[src/rtl/dx_hazard_reg.sv]
// ID/EX pipeline register with load-use hazard detection, flush/stall handling
// and saturating bubble/flush event counters.
module dx_hazard_reg #(
  parameter int CNT_W = 16
) (
  input  logic             clk,
  input  logic             rst,
  input  logic             fd_valid,
  input  logic [3:0]       fd_rs,
  input  logic [3:0]       fd_rt,
  input  logic [3:0]       fd_rd,
  input  logic             fd_uses_rs,
  input  logic             fd_uses_rt,
  input  logic [15:0]      fd_rs_data,
  input  logic [15:0]      fd_rt_data,
  input  logic [15:0]      fd_imm,
  input  logic             fd_regwrite,
  input  logic             fd_memread,
  input  logic             fd_memwrite,
  input  logic [3:0]       fd_alu_op,
  input  logic             flush,
  input  logic             ext_stall,
  output logic             dx_valid,
  output logic             dx_regwrite,
  output logic             dx_memread,
  output logic             dx_memwrite,
  output logic [3:0]       dx_rs,
  output logic [3:0]       dx_rt,
  output logic [3:0]       dx_rd,
  output logic [15:0]      dx_rs_data,
  output logic [15:0]      dx_rt_data,
  output logic [15:0]      dx_imm,
  output logic [3:0]       dx_alu_op,
  output logic             stall_fd,
  output logic [CNT_W-1:0] bubble_count,
  output logic [CNT_W-1:0] flush_count
);

  typedef struct packed {
    logic        valid;
    logic        regwrite;
    logic        memread;
    logic        memwrite;
    logic [3:0]  rs;
    logic [3:0]  rt;
    logic [3:0]  rd;
    logic [3:0]  alu_op;
    logic [15:0] rs_data;
    logic [15:0] rt_data;
    logic [15:0] imm;
  } dx_t;

  dx_t        dx_q, fd_pkt;
  logic       rs_hit, rt_hit, lu;
  logic [CNT_W-1:0] bcnt_q, fcnt_q;

  // A store's rt is only needed in MEM, where it can be forwarded, so it never stalls.
  assign rs_hit = fd_uses_rs && (fd_rs == dx_q.rd);
  assign rt_hit = fd_uses_rt && (fd_rt == dx_q.rd) && !fd_memwrite;
  assign lu     = fd_valid && dx_q.valid && dx_q.memread && dx_q.regwrite &&
                  (dx_q.rd != 4'd0) && (rs_hit || rt_hit);

  assign stall_fd = !rst && (ext_stall || (!flush && lu));

  // Invalid slots still carry their fields but never assert control.
  always_comb begin
    fd_pkt          = '0;
    fd_pkt.valid    = fd_valid;
    fd_pkt.regwrite = fd_valid && fd_regwrite;
    fd_pkt.memread  = fd_valid && fd_memread;
    fd_pkt.memwrite = fd_valid && fd_memwrite;
    fd_pkt.rs       = fd_rs;
    fd_pkt.rt       = fd_rt;
    fd_pkt.rd       = fd_rd;
    fd_pkt.alu_op   = fd_alu_op;
    fd_pkt.rs_data  = fd_rs_data;
    fd_pkt.rt_data  = fd_rt_data;
    fd_pkt.imm      = fd_imm;
  end

  always_ff @(posedge clk) begin
    if (rst) begin
      dx_q   <= '0;
      bcnt_q <= '0;
      fcnt_q <= '0;
    end else if (!ext_stall) begin
      if (flush) begin
        dx_q <= '0;
        if (fcnt_q != '1) fcnt_q <= fcnt_q + CNT_W'(1);
      end else if (lu) begin
        dx_q <= '0;
        if (bcnt_q != '1) bcnt_q <= bcnt_q + CNT_W'(1);
      end else begin
        dx_q <= fd_pkt;
      end
    end
  end

  assign dx_valid     = dx_q.valid;
  assign dx_regwrite  = dx_q.regwrite;
  assign dx_memread   = dx_q.memread;
  assign dx_memwrite  = dx_q.memwrite;
  assign dx_rs        = dx_q.rs;
  assign dx_rt        = dx_q.rt;
  assign dx_rd        = dx_q.rd;
  assign dx_alu_op    = dx_q.alu_op;
  assign dx_rs_data   = dx_q.rs_data;
  assign dx_rt_data   = dx_q.rt_data;
  assign dx_imm       = dx_q.imm;
  assign bubble_count = bcnt_q;
  assign flush_count  = fcnt_q;

endmodule

[config.mk]
export PLATFORM = asap7
export DESIGN_NAME = dx_hazard_reg
export DESIGN_NICKNAME = d
export VERILOG_FILES = /design/src/rtl/dx_hazard_reg.sv
export SDC_FILE = /design/constraint.sdc
export NUM_CORES = 1
export LEC_CHECK = 0
export ABC_AREA = 1
export BUFFER_PORTS_ARGS = -buffer_cell BUFx2_ASAP7_75t_R
export CAP_MARGIN = 0
export CORE_MARGIN = 2
export CORE_UTILIZATION = 47
export CORNER = TC
export DETAILED_ROUTE_END_ITERATION = 16
export PLACE_DENSITY = 0.78
export SYNTH_ARGS = -nofsm -noshare
export SYNTH_HDL_FRONTEND = slang
export SYNTH_SLANG_ARGS = --single-unit
[constraint.sdc]
# times in ps, capacitances in fF
create_clock -name clk -period 290 [get_ports clk]
set_input_delay 14.5 -clock clk [delete_from_list [all_inputs] [get_ports clk]]
set_output_delay 14.5 -clock clk [all_outputs]
set_load 10 [all_outputs]
==> summary.md, run 1 <==
| Metric | Value |
|---|---|
| FF-to-FF End | bubble_count[1]$_SDFFE_PP0P_ |
| Post-Syn Instances | 587 |
| CP endpoint kind | register |
| Vias per cell | 6.254 |
| M4 usage | 0.03390 |
| Cts bufs inserted | 9 |
| Share of layout cells above drive strength 1 | 0.5657 |
| MaxCap Viol Count | 0 |
| Final instance area | 116.2 um2 |
| Reg-to-reg startpoint | dx_rd[0]$_SDFFE_PP0N_ |
| Worst min-delay path endpoint | dx_rs_data[3]$_SDFFE_PP0N_ |
| Post-Layout Cell Count | 1084 |
| Status | finished, violations left |
| Hold path depth | 5 |
| Final Max Tran Viols | 0 |
| Failing checks | negative setup slack |
| HP Start | fd_rs_data[3] |
| Area Growth Syn to Fin | 43.68% |
| Reg2Reg Depth | 12 |
| RePlAce Congestion | 0.5763 |
| Worst-path clk slew | 31 ps |
| Seq/Total Area, Yosys | 0.3607 |
| Fillers | 668 |
| Hold Path Class | in2reg |
| Die area | 292.9 um2 |
| Maximum buffer depth of the clock tree | 2 |
| Fin Hold WS | 1.430 ps |
| Final Power | 884.3 uW |
| Async SR Flop Fraction | 0 |
| Total I/O pin count | 175 |
| Worst IR Drop VDD | 2.943 mV |
| Slew margin rel. | 0.3848 |
| Power density over cell area | 7613 nW/um2 |
| Dominant synthesized flop cell | DFFHQNx1 |
| Crit start category | register |
| GRT Util Overall | 0.09449 |
| Final hold vios | 0 |
| Dpl cells | 858 |
| Final Setup Violations | 81 |
| Slew at the pin closest to its max-slew limit | 196.8 ps |
| Synth area leader | DFFHQNx1 |
| Syn avg cell area | 0.1377 um2 |
| Post-layout minimum cycle time | 324.3 ps |
| HPWL after DPL | 1456 um |
| NumNets Final | 1059 |
| Top cells by count, synth | 115 x INVx1, 100 x DFFHQNx1, 66 x NOR2x2 |
| CTS tree | done |
| Highest clock rate | 3083 MHz |
| Most numerous cell in the Yosys netlist | INVx1 |
| First-pass detailed-route iteration total | 4 |
| Synth top area cells | DFFHQNx1 36%, NOR2x2 12%, AOI22x1 12% |
| 1st-iter DRT viols | 105 |
| Routed Antenna Nets | 0 |
| Routed wire length | 2337 um |
| Routed via count | 6779 |
| Synth top area share | 0.3607 |
| Global-route wire length before repair | 3570 um |
| RSZ-0062 raised after global routing | yes |
| N_diodes | 0 |
| M2 Resource Use GR | 0.1961 |
| Die width | 17.12 um |
| Yosys cell types | 31 |
| Initial Utilization | 0.4895 |
| Residual DRC count | 0 |
| H-tree levels | 3 |
| Flop-to-flop setup slack | -34 ps |
| Layout Skew | 5.205 ps |
| Fin crit share | 1.118 |
| Worst-Skew Late Latency | 67 ps |
| Placed cell area | 96.45 um2 |
| Critical-path maximum fanout | 6 |
| Place WS | -6.256 ps |
| #FFs+latches synth | 100 |
| Die Y | 17.12 um |
| PortBufs | 174 |
| Worst Path Arrival | 377 ps |
| Post-Syn Area | 80.85 um2 |
| Leak | 0.1100 uW |
| Crit Path Class | reg2reg |
| Clk sinks | 100 |
| Core area | 165.1 um2 |
| Mapped Nets | 661 |
| Vias in the first global route | 6478 |
| Ys Warns | 1 |
| Grt ovf | 0 |
| Largest net degree at the start of global routing | 72 |
| M3 GRT Util | 0.1951 |
| Drt wl/cell | 2.156 um |
| WP data required | 343 ps |
| Grt peak-use layer | M2 |
| Setup WS post-layout | -34.34 ps |
| Root Buffer | BUFx4 |
| Num rows | 47 |
==> registers in the layout, indices dropped and copies added (netlist names), 4 cells and up <==
name and cells:
bubble_count 16, dx_imm 16, dx_rs_data 16, dx_rt_data 16
flush_count 16, dx_alu_op 4, dx_rd 4, dx_rs 4
dx_rt 4
==> layer usage <==
metal / wire, um / share of wire
M2: 793 / 0.34
M3: 1173 / 0.50
M4: 257 / 0.11
M5: 112 / 0.048
M6: 0 / 0
M7: 0 / 0
==> worst max-delay path, cell delays in order (launching register included) <==
cell and delay (ps):
DFFHQNx1 66, BUFx3 25, BUFx6f 16, XNOR2x2 34, NOR2x1 13, NAND3x1 13
AOI21x1 24, BUFx6f 25, NAND2x2 12, NOR2x2 25, BUFx6f 26, OAI21x1 11
AOI21x1 17
==> cells in the final DEF, fill, tap and decap left out, types with 7 or more instances in the layout <==
master | synthesis | layout
OAI21x1 | 23 | 23
BUFx6f | 4 | 19
AOI22x1 | 64 | 64
BUFx4 | 1 | 9
DFFHQNx1 | 100 | 100
AND2x2 | 7 | 7
NAND2x1 | 44 | 43
AOI21x1 | 28 | 28
XOR2x2 | 14 | 14
NOR2x1 | 42 | 42
BUFx2 | 10 | 358
INVx1 | 115 | 104
INVx2 | 6 | 13
BUFx12f | 6 | 8
BUFx3 | 6 | 30
NOR2x2 | 66 | 66
==> power by group <==
group          internal, uW  total, uW  switching [uW]  leakage, uW
Sequential              419        424            5.11       0.0221
Clock                  74.9        218             143      0.00179
Combinational          98.4        242             144       0.0860
Total                   592        884             292        0.110
==> per-stage QoR <==
step,setup TNS [ps],utilization
global placement,-56.29,0.5840
floorplan,-978.6,-
global route,-2455,0.7034
finish,-1795,0.7034
CTS,-1789,0.6935
detailed placement,-240.6,0.5840
==> timing repair <==
action                                  CTS  global route
endpoints found under the setup margin   78            88
cloned                                    6             1
resized for setup                        32            18
hold endpoints to repair                 70             7
setup buffers                            12             7
pin swaps                                71            66
hold buffers                            179             7
==> final cells by class <==
cell class	count	area, um2	share of cell area
multi-input combinational	336	43.03	0.3704
inverter	122	5.730	0.04933
timing repair buffer	416	33.96	0.2923
tap	94	2.741	0.02360
sequential	100	29.16	0.2510
clock inverter	5	0.4374	0.003766
clock buffer	11	1.108	0.009539
==> cell families (layout without fill, tap and decap cells) <==
group,count (synthesis),count (layout),share of synthesized area
flip-flops,100,100,0.3607
AO/OA/AOI/OAI,121,121,0.1966
buffers and inverters,151,554,0.1143
XOR/XNOR,20,20,0.03986
AND/OR/NAND/NOR,195,195,0.2885
==> worst max path at each step <==
stage                     startpoint                           end  slack (ps)  depth (start not counted)
2_1_floorplan  dx_valid$_SDFFE_PP0N_         dx_rd[3]$_SDFFE_PP0N_         -15                          8
3_3_place_gp   dx_rd[3]$_SDFFE_PP0N_        dx_imm[6]$_SDFFE_PP0N_          -4                          8
3_5_place_dp   dx_rd[0]$_SDFFE_PP0N_    dx_rt_data[9]$_SDFFE_PP0N_          -6                          9
4_1_cts        dx_rd[0]$_SDFFE_PP0N_                      stall_fd         -34                          8
5_1_grt        dx_rd[0]$_SDFFE_PP0N_                      stall_fd         -48                          9
6_report       dx_rd[0]$_SDFFE_PP0N_  bubble_count[1]$_SDFFE_PP0P_         -34                         12
Power figures use the tool's default switching activity.
==> inputs of run 2 (changes only) <==
Settings changed: CTS_BUF_LIST set to BUFx4_ASAP7_75t_R.
==> summary.md, run 2 (synthesis gave the netlist of run 1 again) <==
| Metric | Value |
|---|---|
| CP endpoint kind | register |
| Routed via count | 6824 (+0.66%) |
| PortBufs | 174 (unchanged) |
| Routed Antenna Nets | 0 (unchanged) |
| CP max-delay cell | DFFHQNx1 |
| Multi-input logic area | 43.03 um2 (unchanged) |
| Failing checks | negative setup slack |
| Final Max Tran Viols | 0 (unchanged) |
| Maximum buffer depth of the clock tree | 2 (unchanged) |
| Commonest non-fill, non-tap cell in the layout | BUFx2 |
| Num rows | 47 (unchanged) |
| Slew at the pin closest to its max-slew limit | 198.8 ps (+1.947 ps) |
| 1st-iter DRT viols | 121 (+15%) |
| Flop-to-flop setup slack | -34 ps (about the same) |
| Clk sinks | 100 (unchanged) |
| Final hold vios | 0 (unchanged) |
| Final instance area | 116.2 um2 (about the same) |
| Area Growth Syn to Fin | 43.73% (about the same) |
| HPWL after DPL | 1456 um (unchanged) |
| Placed cell area | 96.45 um2 (unchanged) |
| Dpl cells | 858 (unchanged) |
| Critical-path maximum fanout | 6 (unchanged) |
| Share of layout cells above drive strength 1 | 0.5661 (about the same) |
| Total I/O pin count | 175 (unchanged) |
| Highest clock rate | 3082 MHz (about the same) |
| Residual DRC count | 0 (unchanged) |
| Vias in the first global route | 6478 (unchanged) |
| Setup crit end | bubble_count[1]$_SDFFE_PP0P_ |
| NumNets Final | 1060 (+0.094%) |
| Die area | 292.9 um2 (unchanged) |
| Fin crit share | 1.119 (about the same) |
| Worst-Skew Late Latency | 67 ps (about the same) |
| Fin util | 0.7036 (about the same) |
| Vias per cell | 6.289 (+0.57%) |
| Most used cell, CP | BUFx6f |
| Drt wl/cell | 2.172 um (+0.76%) |
| Comb pwr share | 0.275 (about the same) |
| Commonest cells after routing, fill and taps aside | 358 x BUFx2, 104 x INVx1, 100 x DFFHQNx1 |
| Cts bufs inserted | 9 (unchanged) |
| Crit Path Class | reg2reg |
| N_diodes | 0 (unchanged) |
| H-tree levels | 3 (unchanged) |
| Routed wire length | 2357 um (+0.86%) |
| Setup WS post-layout | -34.48 ps (-0.1373 ps) |
| FF-to-FF End | bubble_count[1]$_SDFFE_PP0P_ |
| Worst IR Drop VDD | 2.900 mV (-1.5%) |
| First-pass detailed-route iteration total | 4 (unchanged) |
| Status | finished, violations left |
| Reg2Reg Depth | 12 (unchanged) |
| Worst Path Arrival | 378 ps (about the same) |
| MaxCap Viol Count | 0 (unchanged) |
| Final Setup Violations | 81 (unchanged) |
| Initial Utilization | 0.4895 (unchanged) |
| RSZ-0062 raised after global routing | yes |
| Core area | 165.1 um2 (unchanged) |
| Global-route wire length before repair | 3569 um (about the same) |
| Crit-path cells | BUFx3, BUFx6f, XNOR2x2, NOR2x1, NAND3x1, AOI21x1, BUFx6f, NAND2x2, NOR2x2, BUFx6f, OAI21x1, AOI21x1 |
| Post-layout minimum cycle time | 324.5 ps (+0.1373 ps) |
| Part of the power in registers | 0.481 (+0.002) |
| Root Buffer | BUFx4 |
| Power density over cell area | 7591 nW/um2 (-0.28%) |
| Reg-to-reg startpoint | dx_rd[0]$_SDFFE_PP0N_ |
| Grt ovf | 0 (unchanged) |
| Internal | 589.6 uW (-0.42%) |
| Critical Path Start | dx_rd[0]$_SDFFE_PP0N_ |
| WP data required | 343 ps (about the same) |
| Worst-path clk slew | 31 ps (about the same) |
| RePlAce Congestion | 0.5763 (unchanged) |
| Layout Skew | 5.227 ps (+0.02244 ps) |
| Crit start category | register |
| Hold Path Class | in2reg |
| Post-Layout Cell Count | 1085 (+0.092%) |
| FF+latch area | 29.16 um2 (unchanged) |
| Clock network fraction of total power | 0.244 (-0.003) |
| Crit-path max cell delay | 66 ps (about the same) |
| Sw frac | 0.3315 (+0.001189) |
| Total net switching power | 292.4 uW (+0.11%) |
| CTS tree | done |
| Die Y | 17.12 um (unchanged) |
| Slew margin rel. | 0.3788 (-0.006085) |
| Fillers | 661 (-1.0%) |
| Leak | 0.1100 uW (about the same) |
| Largest net degree at the start of global routing | 72 (unchanged) |
| GRT Util Overall | 0.09453 (about the same) |
| Die width | 17.12 um (unchanged) |
[run 2: layout make-up]
| class | count | area share |
|---|---|---|
| multi-input combinational | 336 | 0.3703 |
| timing repair buffer | 417 | 0.2928 |
| sequential | 100 | 0.2509 |
| inverter | 122 | 0.04931 |
| tap | 94 | 0.02359 |
| clock buffer | 10 | 0.008783 |
| clock inverter | 6 | 0.004266 |
[run 2: power groups by stage]
stage | Combinational, uW | Clock [uW] | Sequential (uW)
final | 243 | 216 | 424
after global routing | 250 | 230 | 424
after CTS | 234 | 219 | 424
after detailed placement | 182 | 0 | 442
after global placement | 180 | 0 | 441
after floorplan | 143 | 0 | 441
[run 2: worst min path at each step]
stage,start,to,slack (ps),cells after the start
3_3_place_gp,fd_imm[11],dx_imm[11]$_SDFFE_PP0N_,38,3
3_5_place_dp,fd_imm[12],dx_imm[12]$_SDFFE_PP0N_,38,3
4_1_cts,fd_rs_data[12],dx_rs_data[12]$_SDFFE_PP0N_,-2,5
6_report,fd_rs_data[3],dx_rs_data[3]$_SDFFE_PP0N_,2,5
5_1_grt,fd_rs_data[7],dx_rs_data[7]$_SDFFE_PP0N_,0.008,5
2_1_floorplan,fd_imm[11],dx_imm[11]$_SDFFE_PP0N_,19,2
[run 2: repair_timing]
action,in CTS,in global routing
hold buffers,179,8
setup buffers,12,7
cloned,6,1
gates resized for setup,32,18
pin swaps,70,65
endpoints found under the hold margin,70,8
setup endpoints to repair,78,88
[run 2: per-stage QoR]
step	TNS, ps	hold WS (ps)	setup slack (ps)	total power (uW)
final	-1813	1.520	-34.48	882.1
after global routing	-2453	0.007848	-48.20	904.0
after CTS	-1787	-1.584	-34.47	876.8
after detailed placement	-240.6	38.23	-6.256	623.4
after global placement	-56.29	38.15	-4.328	621.5
after floorplan	-978.6	18.83	-15.26	583.6
[run 2: per-layer routing]
metal,vias up,share of wire,routed length [um],GRT usage
M1,2624,-,-,-
M2,3643,0.34,797,0.1960
M3,468,0.50,1181,0.1951
M4,89,0.11,266,0.03390
M5,0,0.048,112,0.03371
M6,0,0,0,0
M7,-,0,0,0
[run 2: worst max-delay path: cells and delay by family (launching register included)]
kind	cells	cell delay (ps)
simple gates	4	63
flops	1	66
xor+xnor	1	34
compound gates	3	52
buf+inv	4	92
==> inputs of run 3 (changes only) <==
Settings changed: CORE_UTILIZATION 47 to 55, CTS_CLUSTER_SIZE set to 20, PLACE_DENSITY 0.78 to 0.86.
Clock period 290 ps to 316 ps, I/O delays scaled along.
==> summary.md, run 3 (synthesis gave the netlist of run 1 again) <==
| Metric | Value |
|---|---|
| Largest net degree at the start of global routing | 65 (-9.7%) |
| Core area | 143.1 um2 (-13%) |
| M4 wire len | 285 um (+7.1%) |
| CP endpoint kind | register |
| Vias in the first global route | 6561 (+1.3%) |
| First-pass detailed-route iteration total | 4 (unchanged) |
| Internal | 528.0 uW (-10%) |
| Failing checks | negative setup slack |
| H-tree levels | 3 (unchanged) |
| Routed Antenna Nets | 0 (unchanged) |
| Num rows | 44 (-6.4%) |
| Initial Utilization | 0.5651 (+0.07559) |
| 1st-iter DRT viols | 111 (-8.3%) |
| Share of layout cells above drive strength 1 | 0.5485 (-0.01764) |
| Cts bufs inserted | 9 (unchanged) |
| CP max-delay cell | DFFHQNx1 |
| Sw frac | 0.3386 (+0.007117) |
| Post-Layout Cell Count | 1058 (-2.5%) |
| Grt ovf | 0 (unchanged) |
| Root Buffer | BUFx4 |
| Vias per cell | 6.401 (+1.8%) |
| Drt wl/cell | 2.287 um (+5.3%) |
| Global-route wire length before repair | 3466 um (-2.9%) |
| Routed via count | 6772 (-0.76%) |
| RSZ-0062 raised after global routing | yes |
| Leak | 0.1026 uW (-6.7%) |
| Total net switching power | 270.4 uW (-7.5%) |
| Maximum buffer depth of the clock tree | 2 (unchanged) |
| Slew at the pin closest to its max-slew limit | 262.2 ps (+63.41 ps) |
| Die width | 16.12 um (-5.8%) |
| Area Growth Syn to Fin | 38.77% |
| Crit-path max cell delay | 76 ps (+10 ps) |
| Worst IR Drop VDD | 2.599 mV (-10%) |
| Crit start category | register |
| Critical-path maximum fanout | 17 (+11) |
| Post-layout minimum cycle time | 332.1 ps (+7.610 ps) |
| Worst Path Arrival | 385 ps (+7 ps) |
| Delay-heaviest family, CP | buffers and inverters |
| Final Setup Violations | 63 (-22%) |
| Crit-path cells | BUFx3, XNOR2x2, NOR2x1, NAND3x1, AOI21x1, BUFx6f, NOR2x2, BUFx16f, AOI22x1, NOR2x2 |
| NumNets Final | 1039 (-2.0%) |
| N_diodes | 0 (unchanged) |
| MaxCap Viol Count | 0 (unchanged) |
| M2 WL | 781 um (-2.0%) |
| Total I/O pin count | 175 (unchanged) |
| Die Y | 16.12 um (-5.8%) |
| Fillers | 545 (-18%) |
| Dpl cells | 837 (-2.4%) |
| Highest clock rate | 3011 MHz (-2.3%) |
| Commonest non-fill, non-tap cell in the layout | BUFx2 |
| Power density over cell area | 7117 nW/um2 (-6.2%) |
| RePlAce Congestion | 0.5880 (+2.0%) |
| M3 WL | 1220 um (+3.3%) |
| Most used cell, CP | NOR2x2 |
| CTS tree | done |
| Hold Path Class | in2reg |
| Worst-Skew Late Latency | 67 ps (about the same) |
| Final hold vios | 0 (unchanged) |
| Part of the power in registers | 0.488 (+0.007) |
| Buf/Inv on CP | 3 (-1) |
| Die area | 260.0 um2 (-11%) |
| Slew margin rel. | 0.1806 (-0.1981) |
| PortBufs | 174 (unchanged) |
| Crit Path Class | reg2reg |
| Fin Hold WS | 1.387 ps (-0.1337 ps) |
| Layout Skew | 5.153 ps (-0.07376 ps) |
| Worst-path clk slew | 31 ps (about the same) |
| Fin crit share | 1.051 (-0.06798) |
| WP data required | 368 ps (+25 ps) |
| Status | finished, violations left |
| Clock network fraction of total power | 0.243 (about the same) |
| Fin util | 0.7842 (+0.08062) |
| GRT Util Overall | 0.1033 (+0.008778) |
| Commonest cells after routing, fill and taps aside | 360 x BUFx2, 112 x INVx1, 97 x DFFHQNx1 |
| Setup WS post-layout | -16.09 ps (+18.39 ps) |
| Residual DRC count | 0 (unchanged) |
| FF+latch area | 29.20 um2 (+0.15%) |
| Multi-input logic area | 42.70 um2 (-0.75%) |
| HPWL after DPL | 1412 um (-3.0%) |
| Clk sinks | 100 (unchanged) |
| Final Max Tran Viols | 0 (unchanged) |
| Comb pwr share | 0.269 (-0.006) |
| Routed wire length | 2420 um (+2.7%) |
[run 3: changes by cell type in the layout (fill, tap and decap cells not counted), sizes merged]
cell  previous run  this run
BUF            427       405
INV            128       129
[run 3: final cells by class]
class,count,area share
tap,88,0.02287
clock buffer,9,0.008187
sequential,100,0.2603
clock inverter,7,0.004678
inverter,122,0.04951
multi-input combinational,336,0.3806
timing repair buffer,396,0.2738
[run 3: per-stage QoR]
| stage | setup slack (ps) | cell area [um2] | total power, uW | TNS (ps) |
|---|---|---|---|---|
| after floorplan | -2.234 | 81.01 | 535.4 | -2.234 |
| after global placement | 10.85 | 94.33 | 567.0 | 0 |
| after detailed placement | 2.496 | 94.33 | 568.9 | 0 |
| after CTS | -13.11 | 109.2 | 781.4 | -13.97 |
| after global routing | -27.88 | 112.2 | 814.9 | -1114 |
| final | -16.09 | 112.2 | 798.5 | -407.4 |
[run 3: final timing paths]
| kind | cells after the start | from | slack (ps) | end |
|---|---|---|---|---|
| max reg2reg | 10 | dx_rd[0]$_SDFFE_PP0N_ | -16 | dx_rs_data[0]$_SDFFE_PP0N_ |
| max | 10 | dx_rd[0]$_SDFFE_PP0N_ | -16 | dx_rs_data[0]$_SDFFE_PP0N_ |
| min reg2reg | 1 | flush_count[6]$_SDFFE_PP0P_ | 53 | flush_count[6]$_SDFFE_PP0P_ |
| min | 5 | fd_imm[15] | 1 | dx_imm[15]$_SDFFE_PP0N_ |
[run 3: worst register-to-register path, stage delays in order, from the launching register on]
cell,delay (ps)
DFFHQNx1,76
BUFx3,32
XNOR2x2,31
NOR2x1,15
NAND3x1,15
AOI21x1,18
BUFx6f,22
NOR2x2,27
BUFx16f,36
AOI22x1,30
NOR2x2,16
[run 3: power groups by stage]
stage | registers (uW) | logic, uW | clock network [uW]
after floorplan | 404 | 131 | 0
after global placement | 405 | 162 | 0
after detailed placement | 406 | 163 | 0
after CTS | 389 | 201 | 191
after global routing | 390 | 221 | 204
final | 390 | 215 | 194
[run 3: repair_timing]
action / in CTS / in global routing
hold endpoints to repair: 69 / 16
resized for setup: 8 / 21
gates cloned: 0 / 2
setup endpoints to repair: 10 / 74
setup buffers: 6 / 8
hold buffers: 173 / 16
pin swaps: 6 / 25
[run 3: metal layers]
metal,vias up,share of wire,global-route usage
M7,-,0,0
M6,0,0,0
M5,0,0.055,0.04062
M4,118,0.12,0.04400
M3,505,0.50,0.2116
M2,3567,0.32,0.2059
M1,2582,-,-
